==> src/rtl/cos_req_arbiter.sv <==
// Two-requester round-robin front end for a single cosine accelerator.
// One job in flight; a job that never completes is answered with err=1 after TIMEOUT wait cycles.
module cos_req_arbiter #(
    parameter int TIMEOUT = 200
) (
    input  logic        clk,
    input  logic        rst,
    input  logic        req0_valid,
    input  logic        req1_valid,
    input  logic [15:0] req0_x,
    input  logic [15:0] req1_x,
    input  logic [7:0]  req0_y,
    input  logic [7:0]  req1_y,
    output logic        req0_ready,
    output logic        req1_ready,
    output logic        rsp0_valid,
    output logic        rsp1_valid,
    output logic [15:0] rsp0_cos,
    output logic [15:0] rsp1_cos,
    output logic        rsp0_err,
    output logic        rsp1_err,
    input  logic        rsp0_ready,
    input  logic        rsp1_ready,
    output logic        acc_start,
    output logic [15:0] acc_xin,
    output logic [7:0]  acc_yin,
    input  logic        acc_done,
    input  logic [15:0] acc_cos,
    output logic        busy,
    output logic        grant_id
);

    typedef enum logic [1:0] {IDLE, ISSUE, WAIT, RESP} state_t;

    localparam logic [7:0] CNT_LAST = 8'(TIMEOUT - 1);

    state_t      state;
    logic        last_grant;
    logic        gid;
    logic [15:0] x_q;
    logic [7:0]  y_q;
    logic [7:0]  cnt;
    logic [15:0] res_q;
    logic        err_q;

    logic        sel;
    logic        sel_vld;
    logic        accept;
    logic        rsp_take;
    logic        in_job;

    // On a tie the requester that was not served last wins.
    assign sel_vld  = req0_valid | req1_valid;
    assign sel      = (req0_valid && req1_valid) ? ~last_grant : req1_valid;
    assign accept   = (state == IDLE) && sel_vld;
    assign rsp_take = gid ? rsp1_ready : rsp0_ready;
    assign in_job   = (state == ISSUE) || (state == WAIT);

    assign req0_ready = accept && !sel;
    assign req1_ready = accept && sel;

    assign acc_start = (state == ISSUE);
    assign acc_xin   = in_job ? x_q : 16'd0;
    assign acc_yin   = in_job ? y_q : 8'd0;
    assign busy      = (state != IDLE);
    assign grant_id  = gid;

    // Response fields are forced to zero for the requester that is not being answered.
    assign rsp0_valid = (state == RESP) && !gid;
    assign rsp1_valid = (state == RESP) && gid;
    assign rsp0_cos   = rsp0_valid ? res_q : 16'd0;
    assign rsp1_cos   = rsp1_valid ? res_q : 16'd0;
    assign rsp0_err   = rsp0_valid & err_q;
    assign rsp1_err   = rsp1_valid & err_q;

    always_ff @(posedge clk) begin
        if (!rst) begin
            state      <= IDLE;
            last_grant <= 1'b1;
            gid        <= 1'b0;
            x_q        <= 16'd0;
            y_q        <= 8'd0;
            cnt        <= 8'd0;
            res_q      <= 16'd0;
            err_q      <= 1'b0;
        end else begin
            case (state)
                IDLE: begin
                    if (accept) begin
                        gid   <= sel;
                        x_q   <= sel ? req1_x : req0_x;
                        y_q   <= sel ? req1_y : req0_y;
                        state <= ISSUE;
                    end
                end
                ISSUE: begin
                    cnt   <= 8'd0;
                    state <= WAIT;
                end
                WAIT: begin
                    // A completion on the last allowed cycle still counts as success.
                    if (acc_done) begin
                        res_q <= acc_cos;
                        err_q <= 1'b0;
                        state <= RESP;
                    end else if (cnt == CNT_LAST) begin
                        res_q <= 16'd0;
                        err_q <= 1'b1;
                        state <= RESP;
                    end else begin
                        cnt <= cnt + 8'd1;
                    end
                end
                RESP: begin
                    if (rsp_take) begin
                        last_grant <= gid;
                        state      <= IDLE;
                    end
                end
                default: state <= IDLE;
            endcase
        end
    end

endmodule

==> config.mk <==
export PLATFORM = ihp-sg13g2
export DESIGN_NAME = cos_req_arbiter
export DESIGN_NICKNAME = d
export VERILOG_FILES = /design/src/rtl/cos_req_arbiter.sv
export SDC_FILE = /design/constraint.sdc
export NUM_CORES = 1
export LEC_CHECK = 0
export ABC_CLOCK_PERIOD_IN_PS = 3000
export BUFFER_PORTS_ARGS = -buffer_cell sg13g2_buf_2
export CAP_MARGIN = 20
export CORE_MARGIN = 20
export CORE_UTILIZATION = 54
export CTS_CLUSTER_DIAMETER = 50
export DETAILED_ROUTE_END_ITERATION = 10
export GPL_ROUTABILITY_DRIVEN = 1
export MAX_ROUTING_LAYER = Metal4
export PLACE_DENSITY = 0.95
export SLEW_MARGIN = 25
export SYNTH_ARGS = -nofsm -noshare
export SYNTH_HDL_FRONTEND = slang
export SYNTH_SLANG_ARGS = --single-unit
export TNS_END_PERCENT = 5
==> constraint.sdc <==
create_clock -name clk -period 3 [get_ports clk]
set_input_delay 0.6 -clock clk [delete_from_list [all_inputs] [get_ports clk]]
set_output_delay 0.6 -clock clk [all_outputs]
set_load 0.005 [all_outputs]
## After elaboration in Yosys (flattened, before gate mapping)

Index checks and enable logic that the tools add are counted.

- Register bits: 53
- Latch bits: 0
- Bits in writable memories: 0
- Memory bits (read-only): 0
- Input bits: 71
- Output and inout port bits: 65
- Logic and storage cells: 60
- Memories: 0

- Add/sub/neg operators: 1
- $mul: 0
- Div/mod/pow operators: 0
- $lt $le $gt $ge: 0
- Eq/ne operators: 9
- Shift operators: 0
- Multiplexer cells: 20
- Bitwise gates (word level): 4
- Reductions and logical operators: 18

Operator list:

| operator | count |
|---|---|
| 16-bit 2-to-1 mux | 6 |
| 8-bit 2-to-1 mux | 4 |
| 8-bit one-hot mux with 2 select lines | 1 |
| 8-bit by 1-bit adder with 8-bit output (second input constant) | 1 |
| 8-bit equality test (second input constant) | 1 |
| 2-bit 2-to-1 mux | 4 |
| 2-bit != test (second input constant) | 4 |
| 2-bit one-hot mux with 4 select lines | 1 |
| 1-bit logical AND | 6 |
| 2-bit AND reduction | 3 |
| 3-bit AND reduction | 2 |
| 2-bit nonzero test | 3 |
| 2-bit equality test (second input constant) | 2 |
| 1-bit 2-to-1 mux | 4 |
| 3-bit by 2-bit != test with 1-bit output (second input constant) | 1 |
| 1-bit AND | 2 |
| 2-bit by 1-bit equality test with 1-bit output (second input constant) | 1 |
| 1-bit zero test | 2 |
| 2-bit zero test | 1 |
| 1-bit logical OR | 1 |
| 1-bit NOT | 1 |
| 1-bit bitwise OR | 1 |

## Logic depth before layout (Yosys ltp)

Gate-level depths: netlist of the first run.

- Depth after elaboration: 4
- Depth in mapped cells: 6
- Depth with buffers taken out: 4

## Worst setup path after synthesis of the first run

No wires, ideal clock.

- Path kind: input to output
- Start: input req1_valid
- End: output req0_ready
- Data arrival time: 0.947 ns
- Data required time: 2.400 ns
- Setup slack: 1.453 ns
- Cell stages on the path: 4
- Buffers on the path: 2
- Cells stage by stage: nand2b_1 > and3_1 > buf_2 > buf_4

- Longest elaborated chain between the ends: 4
- Elaborated cells between the ends (all ways): 6
- Classes of those cells: 1 x mux; 1 x bitwise; 4 x reduce/logical

RTL lines:

| what | RTL line | RTL |
|---|---|---|
| start: declaration | 9 | `input logic req1_valid,` |
| 1-bit logical AND | 54 | `assign sel = (req0_valid && req1_valid) ? ~last_grant : req1_valid;` |
| 1-bit 2-to-1 mux | 54 |  |
| 1-bit zero test | 59 | `assign req0_ready = accept && !sel;` |
| 1-bit logical AND * | 59 |  |
| end: declaration | 14 | `output logic req0_ready,` |

Mark *: on every way between the ends. The rest lies on a longest branch, timed or not.

## Worst setup path after layout of the first run

- Start: register state[1]
- End: output rsp1_cos[10]

- Longest elaborated chain between the ends: 3

RTL lines:

| what | RTL line | RTL |
|---|---|---|
| start: declaration | 37 | `state_t state;` |
| start signal: assignment | 78 | `state <= IDLE;` |
| start signal: assignment | 93 | `state <= ISSUE;` |
| start signal: assignment | 98 | `state <= WAIT;` |
| 2-bit equality test | 70 | `assign rsp1_valid = (state == RESP) && gid;` |
| 1-bit logical AND | 70 |  |
| 16-bit 2-to-1 mux | 72 | `assign rsp1_cos = rsp1_valid ? res_q : 16'd0;` |
| end: declaration | 19 | `output logic [15:0] rsp1_cos,` |

No other way between the ends.

==> results, run 1 <==
- Synthesis instantiated 33 different standard cells from the library.
- The post-route clock skew is 0.005667 ns.
- The final-layout setup total negative slack is 0 ns.
- The TritonCTS clock tree is done.
- The area of the die is between 15000 and 20000 µm².
- The count of maximum capacitance violations is 0.
- The pin count of the biggest net entering global routing is 9.
- The number of port buffers is 135.
- The number of setup violations in the final report is 0.
- The share of the Yosys chip area taken by registers is 0.4874.
- The average routed wire per standard cell is approximately 25 µm.
- The overall via count from detail_route is a little over 3000.
- Headroom to the max-slew limit came out at 0.9110.
- The total power density per cell area is about 220 nW/µm².
- Summed over all layers, the routed wires come to around 14000 µm.
- Summing every instance area after synthesis gives approximately 5300 µm².
- Of all nets on the critical path, the largest fanout is 8.
- The overall power after layout is roughly 1.5 mW.
- The minimum clock period is ~2.0 ns.
- The total congestion overflow is 0.
- The number of hold buffers added after cts is 0.
- Measured along the x axis, the die boundary spans about 140 µm.
- For this run, the post-layout net count is roughly 630.
- The data arrival time of the critical path is about 1.4 ns.
- The total number of yosys warnings is 1.
- The number of global-route vias before repair came to just under 3000.
- The number of DRC violations after detailed routing is 0.
- The final setup slack of the worst path is ~1 ns.
- The repair_antennas step left the layout with diodes totalling 0.
- The max-slew violation count is 0.
- The initial utilization of the core area, before any placement, comes to 0.5703.
- A synthesized cell averages around 15 µm².
- The clock latency on the worst-skew pair is around 0.23 ns.
- The final HPWL from detailed placement is between 10000 and 15000 µm.
- The post-synthesis register bit count is 53.
- The core footprint is just over 9000 µm².
- In the finished design, the share of the clock period the worst path needs comes to 0.6609.
- Tap insertion was completed with 0 tapcells.
- The buffer cell driving the clock tree root is sg13g2_buf_4.
- The number of fill cells in the layout is 437.
- The slew at the pin closest to its max-slew limit is about 0.22 ns.
- The clock tree synthesis step divided the H-tree into 3 levels.
- The most frequent standard cell in the layout excluding fill and tap cells is sg13g2_buf_2.
- Clock-pin slew was measured on the worst setup and hold paths at about 0.050 ns.
- In the global route stage, overall resource usage came out at 0.1303.
- In this run, the number of DRC markers left after iteration 0 of detailed routing was roughly 180.
- The global-route wire length before repair is 20350 µm.
- For the worst setup path, the data required time is ~2.4 ns.
- At the end of the flow the core is filled with cells to 0.7511.
- In this run the count of I/O pins placed on the die edge is ~140.
- The number of setup buffers added after CTS is 0.
- The total clock buffers created by CTS is 9.
- The max-fanout violation count is 0.
- The number of instances on the worst hold path is 2.
- The highest ir drop seen on vdd is 0.002844 V.
- Final hold analysis gives a worst-case slack of ~0.33 ns.
- The maximum clock path buffer count is 2.
- The synthesized instance count is between 300 and 400.
- The fmax is 0.5044 GHz.
- Setup repair after global routing left no endpoint under its margin.
- The pre-CTS worst setup slack is about 1.3 ns.
- The residual antenna-violating net count after detailed routing is 0.
- The number of cells on the worst reg-to-reg path is 7.
- Of the cells placed in the final design, the portion with a size suffix greater than 1 is 0.2698.
- The number of cell rows is 25.
- The min-delay analysis places its worst path in the category reg2reg.
- The worst setup path is launched from a flip-flop.
- The clock sink count is 53.
- In the routed layout, each cell is associated on average with a via count of 5.532.
- STA classifies the critical path endpoint as an output pin.
- The die extent in y is 139.3 µm.
- The congestion estimate from routability-driven global placement came to roughly 0.74.
- The initial antenna violation count came to 0.
- The startpoint-to-endpoint class of the critical path is reg2out.
- The count of endpoints failing hold in the final timing report is 0.
- The leakage power total is 184.2 nW.
- The top cell types in the final layout, fill and taps aside, are 135 x sg13g2_buf_2, 63 x sg13g2_and2_1, 53 x sg13g2_dfrbpq_1, 53 x sg13g2_tiehi, 40 x sg13g2_a22oi_1.
- The total iterations of the first detailed-routing run is 4.
- The area growth from synthesis to layout is 31.70%.
- The count of cells resized by post-cts repair is 0.
- The flow ran to the end, and the final reports show no timing, DRC or antenna violations.
flip-flops by register name, indices dropped and copies added (netlist names):
signal	flops
err_q	1
x_q	16
cnt	8
grant_id	1
state	2
res_q	16
y_q	8
last_grant	1
kinds of logic (layout without fill, tap and decap cells):
| family | Yosys count | count (layout) | synth area share |
|---|---|---|---|
| compound gates | 96 | 96 | 0.1792 |
| xor+xnor | 2 | 2 | 0.005449 |
| buf+inv | 46 | 201 | 0.07697 |
| flops | 53 | 53 | 0.4874 |
| mux | 1 | 1 | 0.003406 |
| other cells | 1 | 53 | 0.001362 |
| simple gates | 150 | 150 | 0.2462 |
path summary, 6_finish.rpt:
| kind | startpoint | to | slack [ns] |
|---|---|---|---|
| worst max-delay path | state[1]$_SDFFE_PN0P_ | rsp1_cos[10] | 1.02 |
| worst min-delay path | err_q$_SDFFE_PN0P_ | err_q$_SDFFE_PN0P_ | 0.33 |
| worst max register to register | state[1]$_SDFFE_PN0P_ | x_q[3]$_SDFFE_PN0P_ | 1.63 |
| worst min register to register | err_q$_SDFFE_PN0P_ | err_q$_SDFFE_PN0P_ | 0.33 |
cell type report:
type / count / area [µm²] / share of cell area
inverter: 23 / 125.2 / 0.01784
multi-input combinational: 249 / 2315 / 0.3299
tie: 53 / 384.7 / 0.05481
clock inverter: 3 / 16.33 / 0.002327
sequential: 53 / 2596 / 0.3700
clock buffer: 9 / 130.6 / 0.01861
timing repair buffer: 166 / 1450 / 0.2066
power by group:
part	total, mW	switching [mW]	internal [mW]
clock	0.262	0.148	0.114
sequential	1.05	0.0244	1.02
combinational	0.213	0.123	0.0903
total	1.52	0.295	1.23
through the flow:
step	area (µm²)	cells
6_report	7018	556
4_1_cts	7018	556
3_3_place_gp	6871	544
5_1_grt	7018	556
3_5_place_dp	6871	544
2_1_floorplan	5706	401
worst max-delay path: stages, from the launching register on:
cell             delay (ns)
sg13g2_dfrbpq_1        0.25
sg13g2_and2_1          0.17
sg13g2_and2_1          0.20
sg13g2_buf_1           0.15
sg13g2_buf_1           0.17
sg13g2_and2_1          0.13
sg13g2_buf_2           0.08
synth_stat cells, drive strengths merged:
master | instances | area (µm²)
and2 | 63 | 571.5
and3 | 3 | 38.10
tiehi | 1 | 7.258
a221oi | 1 | 14.52
nor2b | 3 | 34.47
dfrbpq | 53 | 2596
or3 | 2 | 27.22
xnor2 | 2 | 29.03
and4 | 1 | 14.52
nor4 | 2 | 21.77
o21ai | 20 | 181.4
or2 | 2 | 19.96
nand2 | 31 | 225.0
nand2b | 3 | 32.66
nor3 | 7 | 70.76
nand4 | 2 | 21.77
mux2 | 1 | 18.14
a22oi | 40 | 433.9
buf | 23 | 284.9
nand3 | 5 | 45.36
a21oi | 33 | 299.4
a21o | 2 | 25.40
inv | 23 | 125.2
nor2 | 26 | 188.7
layer usage:
| metal | wire length, µm | part of all wire | track usage |
|---|---|---|---|
| Metal5 | 0 | 0 | - |
| Metal4 | 637 | 0.047 | 0.001439 |
| Metal3 | 5451 | 0.40 | 0.1292 |
| Metal2 | 7575 | 0.55 | 0.2606 |
Note: power is estimated with default switching activity, not from simulation.
==> inputs of run 2 (changes only) <==
- ABC_CLOCK_PERIOD_IN_PS: 3000 -> 1750
- CORE_UTILIZATION: 54 -> 45
- PLACE_DENSITY: 0.95 -> 0.88
- clock period: 3 -> 1.75 ns (I/O delays scaled with it)
==> run 2 against run 1 <==
  * Critical path depth shrank 1
  * Core utilization shrank 14 points
  * Combinational power grew 77%
  * Clock power grew 71%
  * Sequential share of layout area shrank 0.24 points
  * Die area grew 14%
  * Critical path type unchanged
  * Critical endpoint unchanged
  * Highest routed layer unchanged
==> results, run 2 (synthesized netlist as in run 1, its figures left out) <==
- The run finished with clean final reports.
- The minimum clock period is about 1.6 ns.
- The critical path starts at state[1]$_SDFFE_PN0P_.
- The area growth from synthesis to layout is 32.55%.
- The library cell used most frequently in the layout, excluding fill and tap cells, is sg13g2_buf_2.
- The number of H-tree branching levels is 3 (unchanged).
- In the finished design, the share of the clock period the worst path needs comes to 0.9156.
- The post-route clock skew came to 0.006931 ns (+0.001264 ns).
- The post-placement cell area is 6916 µm² (+0.66%).
- The worst path required time is 1.40 ns (-1.00 ns).
- The pin count of the biggest net entering global routing came to 9 (unchanged).
- The post-detailed-routing wire length is 13900 µm (+1.7%).
- The initial detailed-routing violation count was 280 (+52%).
- The largest registers in the layout are res_q (16), x_q (16).
- The clock transition at the registers of the reported paths is 0.05 ns (about the same).
- The TritonCTS clock tree is done.
- The number of tap instances is 0 (unchanged).
- The total clock buffers created by CTS is 9 (unchanged).
- The max-slew violation count is 0 (unchanged).
- The library cells used most frequently in the layout, excluding fill and tap cells, are 136 x sg13g2_buf_2, 63 x sg13g2_and2_1, 53 x sg13g2_dfrbpq_1, 53 x sg13g2_tiehi, 40 x sg13g2_a22oi_1.
- The worst-path cell with the longest stage delay is sg13g2_dfrbpq_1.
- The count of maximum capacitance violations came to 0 (unchanged).
- The most repeated library cell on the critical path is sg13g2_and2_1.
- The leakage power total is 308.4 nW (+67%).
- The number of setup buffers added after CTS was 0 (unchanged).
- The core footprint is 11480 µm² (+23%).
- The Metal3 routed wirelength is 5199 µm (-4.6%).
- The number of port buffers is 135 (unchanged).
- The number of buffer and inverter stages on the critical path came to 2 (-1).
- The number of hold buffers added after cts is 0 (unchanged).
- The reg-to-reg critical path endpoint is res_q[1]$_SDFFE_PN0P_.
- The slew at the pin closest to its max-slew limit is 0.3274 ns (+0.1043 ns).
- The Metal4 routed wirelength is 432 µm (-32%).
- The total congestion overflow is 0 (unchanged).
- The average routed wire per standard cell was 24.73 µm (+0.63%).
- The data arrival time of the critical path is 1.25 ns (-0.13 ns).
- The number of cell rows is 28 (+12%).
- The kind of end point of the critical path is an output pin.
- The count of endpoints failing hold in the final timing report was 0 (unchanged).
- The number of antenna cells inserted is 0 (unchanged).
- The initial core utilization is 0.4641 (-0.1062).
- The final HPWL from detailed placement is 11650 µm (-0.43%).
- The number of DRC violations after detailed routing is 0 (unchanged).
- The Metal2 wire length came to 8267 µm (+9.1%).
- Setup repair after global routing left no endpoint under its margin.
- The number of setup violations in the final report was 0 (unchanged).
- The delay contributed by the slowest stage of the critical path is 0.25 ns (about the same).
- The initial antenna violation count is 0 (unchanged).
- The number of vias per cell is 5.523 (-0.17%).
- STA classifies the critical path startpoint as a flip-flop.
- The global-route wire length before repair is 20450 µm (+0.46%).
- The die extent in y is 148.8 µm (+6.8%).
- The number of global-route vias before repair is 3043 (+2.3%).
- The maximum fanout encountered on the critical timing path is 8 (unchanged).
- Grouping stages by cell kind, the critical path spends the most delay in simple AND/OR/NAND/NOR gates.
- The I/O pin total came to 136 (unchanged).
- The clock latency on the worst-skew pair is 0.23 ns (about the same).
- The clock sink count is 53 (unchanged).
- The startpoint-to-endpoint class of the critical path is reg2out.
- The area of the die came to 22150 µm² (+14%).
- The weighted congestion reported at the end of routability-driven placement came to 0.7009 (-5.7%).
- The max-fanout violation count is 0 (unchanged).
- The class of the most critical hold timing path is in2reg.
- The share of layout cells above drive strength 1 was 0.2687 (-0.001101).
- In this run the critical register-to-register path is launched from cnt[6]$_SDFFE_PN0P_.
- The total iterations of the first detailed-routing run is 4 (unchanged).
- The number of instances on the worst hold path was 3 (+1).
- The worst setup slack for register-to-register paths came to 0.43 ns (-1.20 ns).
- The maximum clock path buffer count was 2 (unchanged).
- The residual antenna-violating net count after detailed routing is 0 (unchanged).
- The overall via count from detail_route came to 3104 (+0.91%).
- The count of cells resized by post-cts repair was 0 (unchanged).
- The most critical setup path has its endpoint at rsp1_cos[10].
- The tree is rooted in a sg13g2_buf_4.
- The worst slew margin relative to its limit is 0.8694 (-0.04159).
- The global-route total usage across every layer is 0.1160 (-0.01424).
- The number of cells on the worst reg-to-reg path was 5 (-2).
- The post-layout instance area is 7063 µm² (+0.65%).
- The final-layout setup total negative slack is 0 ns (unchanged).
- The number of nets in the final layout is 632 (+0.96%).
- The total power density per cell area is 371.0 nW/µm² (+71%).
- The highest ir drop seen on vdd was 0.004350 V (+53%).
- The cell count along the critical path is 5 (-1).
- Walking the worst path, the cells encountered are and2_1 -> and2_1 -> buf_1 -> and2_1 -> buf_2.
- For this run, the top clock speed supported by timing is between 0.6 and 0.7 GHz.
- The horizontal die dimension is 148.8 µm (+6.8%).
[run 2: final cells by class]
cell class,count,area (µm²)
tie cells,53,384.7
clock inverters,3,16.33
fillers,636,4418
inverters,23,125.2
flip-flops and latches,53,2596
multi-input cells,249,2315
repair buffers,172,1495
clock buffers,9,130.6
[run 2: metal layers]
metal   share of wire  up-vias  track usage
Metal1              -     1600            -
Metal2           0.59     1412       0.2414
Metal3           0.37       92       0.1090
Metal4          0.031        0            0
Metal5              0        -            -
[run 2: worst min-delay path by stage]
stage	slack, ns	start	endpoint
global route	0.28	req0_y[3]	y_q[3]$_SDFFE_PN0P_
CTS	0.28	req0_y[3]	y_q[3]$_SDFFE_PN0P_
global placement	0.30	cnt[1]$_SDFFE_PN0P_	cnt[1]$_SDFFE_PN0P_
floorplan	0.28	cnt[1]$_SDFFE_PN0P_	cnt[1]$_SDFFE_PN0P_
finish	0.29	req0_y[1]	y_q[1]$_SDFFE_PN0P_
detailed placement	0.30	cnt[1]$_SDFFE_PN0P_	cnt[1]$_SDFFE_PN0P_
[run 2: through the flow]
| stage | cells | util | hold WS, ns | setup slack [ns] | power, mW |
|---|---|---|---|---|---|
| final | 562 | 0.6152 | 0.2885 | 0.1477 | 2.621 |
| after global routing | 562 | 0.6152 | 0.2752 | 0.02473 | 2.718 |
| after CTS | 562 | 0.6152 | 0.2789 | 0.1246 | 2.635 |
| after detailed placement | 550 | 0.6024 | 0.3033 | 0.3890 | 2.192 |
| after global placement | 550 | 0.6024 | 0.3014 | 0.4323 | 2.174 |
| after floorplan | 401 | - | 0.2822 | 0.6305 | 2.029 |
[run 2: where the power goes]
group,internal [mW],total [mW],switching [mW]
clock network,0.195,0.448,0.252
registers,1.75,1.80,0.0415
logic,0.161,0.377,0.216
total,2.11,2.62,0.510
[run 2: worst min-delay path, cell delays in order]
cell and delay [ns]:
sg13g2_buf_2 0.06, sg13g2_nand2_1 0.03, sg13g2_a21oi_1 0.05
==> inputs of run 3 (changes only) <==
- ABC_CLOCK_PERIOD_IN_PS: 1750 -> 2000
- CORE_UTILIZATION: 45 -> 55
- CTS_BUF_LIST: not set -> sg13g2_buf_8
- PLACE_DENSITY: 0.88 -> 0.95
- SLEW_MARGIN: 25 -> 30
- clock period: 1.75 -> 2 ns (I/O delays scaled with it)
==> run 3 against run 2 <==
  * Non-clock buffer count fell by 8
  * Setup slack improved by 0.20 ns
  * Sequential share of layout area fell by 0.14 points
  * Total power fell by 4.8%
  * Hold slack improved by 0.031 ns
  * Critical endpoint is now acc_yin[5]
==> results, run 3 (synthesized netlist as in run 1, its figures left out) <==
- The count of maximum capacitance violations is 0 (unchanged).
- The I/O pin total is 136 (unchanged).
- The max-fanout violation count came to 0 (unchanged).
- The overall via count from detail_route is 3156 (+1.7%).
- The average routed wire per standard cell is 24.84 µm (+0.45%).
- The max-slew violation count is 0 (unchanged).
- The TritonCTS clock tree is done.
- The post-detailed-routing wire length is 13760 µm (-0.98%).
- The residual antenna-violating net count after detailed routing is 0 (unchanged).
- The data arrival time of the critical path was 1.25 ns (about the same).
- The total iterations of the first detailed-routing run is 5 (+1).
- The number of tap instances was 0 (unchanged).
- The post-route clock skew is 0.002103 ns (-0.004828 ns).
- The number of setup buffers added after CTS was 0 (unchanged).
- The worst path required time is 1.60 ns (+0.20 ns).
- The startpoint-to-endpoint class of the critical path is reg2out.
- The final-layout setup total negative slack came to 0 ns (unchanged).
- The area of the die came to 19160 µm² (-13%).
- The number of cells on the worst reg-to-reg path was 6 (+1).
- The clock sink count came to 53 (unchanged).
- Timing would allow up to 0.6065 GHz.
- Signal routing reaches up to Metal4.
- The global-route wire length before repair is 20810 µm (+1.8%).
- The maximum fanout encountered on the critical timing path is 8 (unchanged).
- The Metal3 routed wirelength is 5398 µm (+3.8%).
- The pin count of the biggest net entering global routing is 9 (unchanged).
- The number of nets in the final layout is 624 (-1.3%).
- The core footprint was 9253 µm² (-19%).
- The largest registers in the layout are res_q (16), x_q (16).
- The weighted congestion reported at the end of routability-driven placement was 0.7519 (+7.3%).
- The number of instances on the worst hold path is 2 (-1).
- The Metal4 routed wirelength is 721 µm (+67%).
- The number of vias per cell is 5.697 (+3.1%).
- The highest ir drop seen on vdd is 0.003620 V (-17%).
- The initial core utilization is 0.5759 (+0.1118).
- The number of fill cells in the layout was 417 (-34%).
- The clock transition at the registers of the reported paths is 0.03 ns (-0.02 ns).
- The number of hold buffers added after cts was 0 (unchanged).
- The number of DRC violations after detailed routing was 0 (unchanged).
- In this run the clock root is driven by a sg13g2_buf_8.
- The initial detailed-routing violation count is 222 (-21%).
- The count of cells resized by post-cts repair is 0 (unchanged).
- The horizontal die dimension is 138.4 µm (-7.0%).
- The area growth from synthesis to layout is 33.06%.
- The overall power after layout is 2.494 mW (-4.8%).
- The slew at the pin closest to its max-slew limit came to 0.3558 ns (+0.02840 ns).
- Setup repair after global routing left no endpoint under its margin.
- The number of cell rows was 25 (-11%).
- The number of global-route vias before repair is 3059 (+0.53%).
- The worst setup path is captured at an output pin.
- The initial antenna violation count came to 0 (unchanged).
- The routed design could run at a clock period as short as 1.649 ns.
- The number of port buffers is 135 (unchanged).
- The number of H-tree branching levels is 3 (unchanged).
- The number of setup violations in the final report was 0 (unchanged).
- The share of layout cells above drive strength 1 is 0.2762 (+0.007490).
- The clock latency on the worst-skew pair is 0.17 ns (-0.06 ns).
- The class of the most critical hold timing path is reg2reg.
- The global-route total usage across every layer came to 0.1334 (+0.01735).
- The worst setup path is launched from a flip-flop.
- The final HPWL from detailed placement is 11400 µm (-2.1%).
- The total power density per cell area was 351.7 nW/µm² (-5.2%).
- The count of endpoints failing hold in the final timing report is 0 (unchanged).
- The maximum clock path buffer count is 2 (unchanged).
- In the finished design, the share of the clock period the worst path needs comes to 0.8243.
- The total clock buffers created by CTS is 9 (unchanged).
- The library cell used most frequently in the layout, excluding fill and tap cells, is sg13g2_buf_2.
- In the layout the commonest cells are 138 x sg13g2_buf_2, 63 x sg13g2_and2_1, 53 x sg13g2_dfrbpq_1, 53 x sg13g2_tiehi, 40 x sg13g2_a22oi_1.
- The total congestion overflow is 0 (unchanged).
- The number of antenna cells inserted is 0 (unchanged).
- The worst slew margin relative to its limit was 0.8581 (-0.01133).
- The Metal2 wire length is 7643 µm (-7.5%).
- The leakage power total is 179.1 nW (-42%).
- The flow ran to the end, and the final reports show no timing, DRC or antenna violations.
- The die extent in y was 138.4 µm (-7.0%).
## run 3: cell count changes in the layout (fill, tap and decap cells not counted), sizes merged
cell / change
buf: -8
## run 3: layer usage
metal,vias to the layer above,track usage
Metal5,-,-
Metal4,0,0.003382
Metal3,143,0.1304
Metal2,1430,0.2674
Metal1,1583,-
## run 3: area by class of cell
class	count	area (µm²)	area share
flip-flops and latches	53	2596	0.3662
clock buffers	9	212.3	0.02994
tie cells	53	384.7	0.05425
clock inverters	3	16.33	0.002303
inverters	23	125.2	0.01766
repair buffers	164	1441	0.2032
multi-input cells	249	2315	0.3265
## run 3: worst paths after layout
| kind | start | endpoint | slack (ns) |
|---|---|---|---|
| max | state[0]$_SDFFE_PN0P_ | acc_yin[5] | 0.35 |
| min | err_q$_SDFFE_PN0P_ | err_q$_SDFFE_PN0P_ | 0.32 |
| max reg2reg | state[1]$_SDFFE_PN0P_ | x_q[13]$_SDFFE_PN0P_ | 0.65 |
| min reg2reg | err_q$_SDFFE_PN0P_ | err_q$_SDFFE_PN0P_ | 0.32 |
## run 3: critical path, cell delays in order (launching register included)
cell and delay (ns):
sg13g2_dfrbpq_1 0.21, sg13g2_nand2b_2 0.16, sg13g2_nand2_1 0.16, sg13g2_buf_1 0.17
sg13g2_buf_1 0.17, sg13g2_and2_1 0.13, sg13g2_buf_2 0.08
## run 3: metrics by stage
stage,hold WS [ns],utilization,worst slack [ns],cell area [µm²],instances
after floorplan,0.2822,-,0.8305,5706,401
final,0.3196,0.7663,0.3513,7091,554
after detailed placement,0.3129,0.7416,0.5534,6862,542
after global placement,0.2997,0.7416,0.6367,6862,542
after global routing,0.3306,0.7663,0.2304,7091,554
after CTS,0.3227,0.7663,0.3542,7091,554
## run 3: report_power, final
part / total (mW) / switching, mW / internal (mW)
Clock: 0.593 / 0.257 / 0.336
Combinational: 0.323 / 0.187 / 0.136
Sequential: 1.58 / 0.0359 / 1.54
Total: 2.49 / 0.480 / 2.01
